### config.mk
export PLATFORM = ihp-sg13g2
export DESIGN_NAME = register_file
export DESIGN_NICKNAME = d
export VERILOG_FILES = /design/src/rtl/register_file_pkg.sv /design/src/rtl/register_file_read_port.sv /design/src/rtl/register_file.sv
export SDC_FILE = /design/constraint.sdc
export NUM_CORES = 2
export LEC_CHECK = 0
export BUFFER_PORTS_ARGS = -buffer_cell sg13g2_buf_4
export CAP_MARGIN = 10
export CELL_PAD_IN_SITES_DETAIL_PLACEMENT = 0
export CELL_PAD_IN_SITES_GLOBAL_PLACEMENT = 1
export CORE_MARGIN = 22
export CORE_UTILIZATION = 55
export DETAILED_ROUTE_END_ITERATION = 8
export PLACE_DENSITY = 0.83
export SYNTH_ARGS = -nofsm -noshare
export SYNTH_HDL_FRONTEND = slang
export SYNTH_HIERARCHICAL = 1
export SYNTH_SLANG_ARGS = --single-unit
### constraint.sdc
create_clock -name clk -period 3.2 [get_ports clk]
set_clock_uncertainty 0.1 [all_clocks]
set_input_delay 0.32 -clock clk [delete_from_list [all_inputs] [get_ports clk]]
set_output_delay 0.32 -clock clk [all_outputs]
set_load 0.01 [all_outputs]
### src/rtl/register_file_pkg.sv
// Shared defaults for the register file: widths, register count and the
// index of the hard-wired zero register.
package register_file_pkg;

   localparam int DATA_W_DEF   = 32;
   localparam int ADDR_W_DEF   = 5;
   localparam int NUM_REGS_DEF = 32;
   localparam int ZERO_REG_IDX = 0;

endpackage : register_file_pkg

### src/rtl/register_file_read_port.sv
// One combinational read port: index mux, zero-register forcing and
// same-cycle write-through bypass, all suppressed while reset is asserted.
module register_file_read_port
   import register_file_pkg::*;
#(
   parameter int DATA_W   = DATA_W_DEF,
   parameter int ADDR_W   = ADDR_W_DEF,
   parameter int NUM_REGS = NUM_REGS_DEF
) (
   input  logic [DATA_W-1:0] regs [NUM_REGS],
   input  logic              reset,
   input  logic [ADDR_W-1:0] read_index,
   input  logic [ADDR_W-1:0] write_index,
   input  logic [DATA_W-1:0] write_data,
   input  logic              write_en,
   output logic [DATA_W-1:0] read_data
);

   // Priority: reset, then zero register, then bypass, then stored value.
   always_comb begin
      read_data = '0;
      if (!reset) begin
         read_data = '0;
      end else if (read_index == ADDR_W'(ZERO_REG_IDX)) begin
         read_data = '0;
      end else if (write_en && (write_index == read_index)) begin
         read_data = write_data;
      end else begin
         read_data = regs[read_index];
      end
   end

endmodule : register_file_read_port

### src/rtl/register_file.sv
// Two-read, one-write register file with a hard-wired zero register and
// write-through bypass; storage clears on a synchronous active-low reset.
module register_file
   import register_file_pkg::*;
#(
   parameter int DATA_W   = DATA_W_DEF,
   parameter int ADDR_W   = ADDR_W_DEF,
   parameter int NUM_REGS = NUM_REGS_DEF
) (
   input  logic              clk,
   input  logic              reset,
   input  logic [ADDR_W-1:0] ReadRegister1,
   input  logic [ADDR_W-1:0] ReadRegister2,
   input  logic [ADDR_W-1:0] WriteRegister,
   input  logic [DATA_W-1:0] WriteData,
   input  logic              RegWrite,
   output logic [DATA_W-1:0] ReadData1,
   output logic [DATA_W-1:0] ReadData2
);

   logic [DATA_W-1:0] regs_r [NUM_REGS];
   logic              write_en_s;

   assign write_en_s = RegWrite && (WriteRegister != ADDR_W'(ZERO_REG_IDX));

   // Storage update: reset clears everything and wins over a coincident write.
   always_ff @(posedge clk) begin
      if (!reset) begin
         for (int i = 0; i < NUM_REGS; i++) begin
            regs_r[i] <= '0;
         end
      end else if (write_en_s) begin
         regs_r[WriteRegister] <= WriteData;
      end
   end

   register_file_read_port #(
      .DATA_W   (DATA_W),
      .ADDR_W   (ADDR_W),
      .NUM_REGS (NUM_REGS)
   ) u_read_port1 (
      .regs        (regs_r),
      .reset       (reset),
      .read_index  (ReadRegister1),
      .write_index (WriteRegister),
      .write_data  (WriteData),
      .write_en    (RegWrite),
      .read_data   (ReadData1)
   );

   register_file_read_port #(
      .DATA_W   (DATA_W),
      .ADDR_W   (ADDR_W),
      .NUM_REGS (NUM_REGS)
   ) u_read_port2 (
      .regs        (regs_r),
      .reset       (reset),
      .read_index  (ReadRegister2),
      .write_index (WriteRegister),
      .write_data  (WriteData),
      .write_en    (RegWrite),
      .read_data   (ReadData2)
   );

endmodule : register_file

==> results.yml <==
clock_network:
  htree_levels: 5
  cts_setup_buffers: 0
  clock-sinks: 992
  holdBufCountCts: 0
  clock-root-buffer: "buf_16"
  cts_tree: "done"
  cts_made_buffers: 173
  ctsLongestPathBuffers: 4
  clk-insertion-delay-late_ps: 410
  clk_pin_slew_ps: 30
final_layout:
  reg_top3: "regs_r: 992 flops"
  areaGrowthSynthToFinish_pct: 11.9
  diodes: 0
  nNetsFinal: 6750
  fill_cells: 10000
  instances_no_fill: 6702
  regMostFlops: "regs_r"
  drive_above_1_share_pct: 6.74
  largest_reg_flops: 992
setup_path:
  rrSetupSlack_ps: 2550
  endpoint_kind: "primary output"
  r2r_start: "regs_r[290]"
  timing.critical_path.fanout_max: 8
  path_cells: "buf_4 -> xnor2_1 -> nand4_1 -> o21ai_1 -> buf_8 -> nor2_1 -> nor4_1 -> buf_1 -> buf_4"
  crit_cells: 9
  slowest_delay_ps: 710
  worstPathArrival_ps: 2640
  critPathMostFrequentCell: "buf_4"
  crit_type: "primary input to primary output"
  critPathLaunchType: "primary input"
  crit_family: "simple AND/OR/NAND/NOR gates"
  reg2reg_depth: 2
  r2r_end: "regs_r[290]"
  slowest_stage: "o21ai_1"
  worstPathRequired_ps: 2780
  path_buf_inv: 4
floorplan:
  fp.dieW_um: 503
  ioPinCount: 114
  num_rows: 121
  die_h_um: 503
  dieArea_mm2: 0.253
  initial_utilization_pct: 55.2
  taps: 0
  core_area_mm2: 0.210
place:
  hpwl_mm: 205
  dp_cells: 6525
  dp_slack_ps: -5.47
  gp_congestion: 0.493
  port_buffers: 113
drt:
  drt-metal2-wl_mm: 133
  highest_layer: "Metal5"
  antenna_left: 0
  via_per_inst: 6.56
  route.metal4.wl_mm: 12.3
  metal3_length_mm: 122
  vias: 44000
  drt-pass1-iter-count: 5
  drcViolationCount: 0
  drt_iter0_markers: 2677
  wl_per_cell_um: 40.1
  wl_mm: 269
synth:
  syn_area_per_cell_um2: 22.6
  yosys-top-cells-area: "dfrbpq_1 (42%), mux2_1 (21%), mux4_1 (14%), and2_1 (8.1%), buf_16 (2.7%)"
  syn-instance-count: 5127
  synth.distinct_cells: 34
  synth_most_common_cell: "mux2_1"
  synthesis.area_mm2: 0.116
  synth_common_cells: "mux2_1 (1336), and2_1 (1038), dfrbpq_1 (992)"
  synth.largest_area_cell: "dfrbpq_1"
  ys.flop_type: "dfrbpq_1"
  yosysSeqAreaShare_pct: 41.9
  yosysWarningCount: 5
  yosys_register_bits: 992
  synth_top_area_share_pct: 41.9
grt:
  grt_pass1_wl_mm: 386
  grt_max_degree: 17
  antenna_found_initial: 2
  grt_pass1_vias: 45500
  overflow: 0
  grt_usage_pct: 13.5
pwr:
  ir_drop_uv: 3700
  p_leak_nw: 5880
  p_per_area_mw_per_mm2: 242
sta:
  max_slew_margin_pct: 51.0
  rsz0062_at_grt: "no"
  fmax_mhz: 326
  hold_violations: 0
  drv_fanout: 1
  setup_violations: 0
  worst_slack_ps: 136
  worst-slew-pin-transition_ps: 1230
  period_share_pct: 95.8
  maxSlewViolCount: 0
  min_period_ps: 3060
job:
  drv_cap: 0
worst_hold_path:
  worstHoldPathCells: 3
  min_to: "regs_r[985]"
  hold_path.class: "primary input to flop"
  hold_start: "WriteData[25]"
run_status:
  violations: "fanout limit"
  status: "finished with violations"
## worst min-delay path: stages
cell and delay (ps):
buf_4 70, and2_1 100, mux2_1 120
## logic make-up (layout without fill, tap and decap cells)
kind of cell / count (synthesis) / in the layout / synth area share, %
multiplexers: 1770 / 1770 / 35.2
AND/OR/NAND/NOR: 1503 / 1503 / 11.9
flip-flops: 992 / 992 / 41.9
buffers and inverters: 654 / 1175 / 8.86
AO/OA/AOI/OAI: 196 / 196 / 2.04
XOR/XNOR: 10 / 10 / 0.125
other: 2 / 1056 / 0.0125
## cell usage in the layout (no fill, tap or decap), types with 6 or more instances in the layout
master       n
buf_2       97
tiehi      992
nand2_1     64
nor3_1      40
xnor2_1     10
buf_16     177
or2_1       14
mux4_1     434
nor2_1     150
nor4_2      15
and4_1      13
o21ai_1     44
a221oi_1    90
a21oi_1     16
and2_1    1038
buf_1      717
buf_4      126
tielo       64
mux2_1    1336
nand4_1     32
inv_1       52
nor3_2      16
dfrbpq_1   992
buf_8        6
nand2b_1    28
nand3_1     55
a22oi_1     40
nor4_1      21
## per-stage QoR
step           instance area [um^2]  utilization (%)  hold WS [ps]  total power, mW  setup TNS (ps)
2_1_floorplan                124000                -           270             18.8               0
3_3_place_gp                 122000             58.0           281             19.3           -8.66
3_5_place_dp                 122000             58.0           283             19.3           -5.47
4_1_cts                      130000             61.8          8.20             31.3               0
5_1_grt                      130000             61.8          22.9             31.9               0
6_report                     130000             61.8           126             31.3               0
## final cells by class
| class | instances | area (um^2) | area share, % |
|---|---|---|---|
| Tie cell | 1056 | 7660 | 5.91 |
| Sequential cell | 992 | 48600 | 37.5 |
| Timing Repair Buffer | 946 | 8050 | 6.21 |
| Clock buffer | 177 | 8030 | 6.19 |
| Multi-Input combinational cell | 3479 | 57000 | 44.0 |
| Inverter | 52 | 283 | 0.218 |
## how the worst max path moves through the flow
| stage | start | endpoint | slack (ps) |
|---|---|---|---|
| final | ReadRegister1[1] | ReadData1[5] | 140 |
| after global routing | ReadRegister1[1] | ReadData1[5] | 50 |
| after CTS | ReadRegister1[1] | ReadData1[5] | 160 |
| after detailed placement | ReadRegister1[3] | ReadData1[7] | -5 |
| after global placement | ReadRegister1[3] | ReadData1[7] | -9 |
| after floorplan | ReadRegister1[2] | ReadData1[17] | 1520 |
## per-layer routing
| layer | GRT usage [%] | vias up |
|---|---|---|
| Metal2 | 31.6 | 20800 |
| Metal3 | 22.4 | 1333 |
| Metal1 | - | 21800 |
| Metal4 | 0.886 | 73 |
| Metal5 | 0.0936 | - |
## power breakdown
part           internal [mW]  total (mW)  switching, mW
logic                   1.08        2.28           1.21
registers               16.9        17.0         0.0426
clock network           8.05        12.1           4.04
## what timing repair did
item | 4_1_cts | 5_1_grt
gates resized for setup | 1 | 0
endpoints found under the hold margin | 0 | 0
setup endpoints to repair | 1 | 0
(Power assumes the default switching activity.)
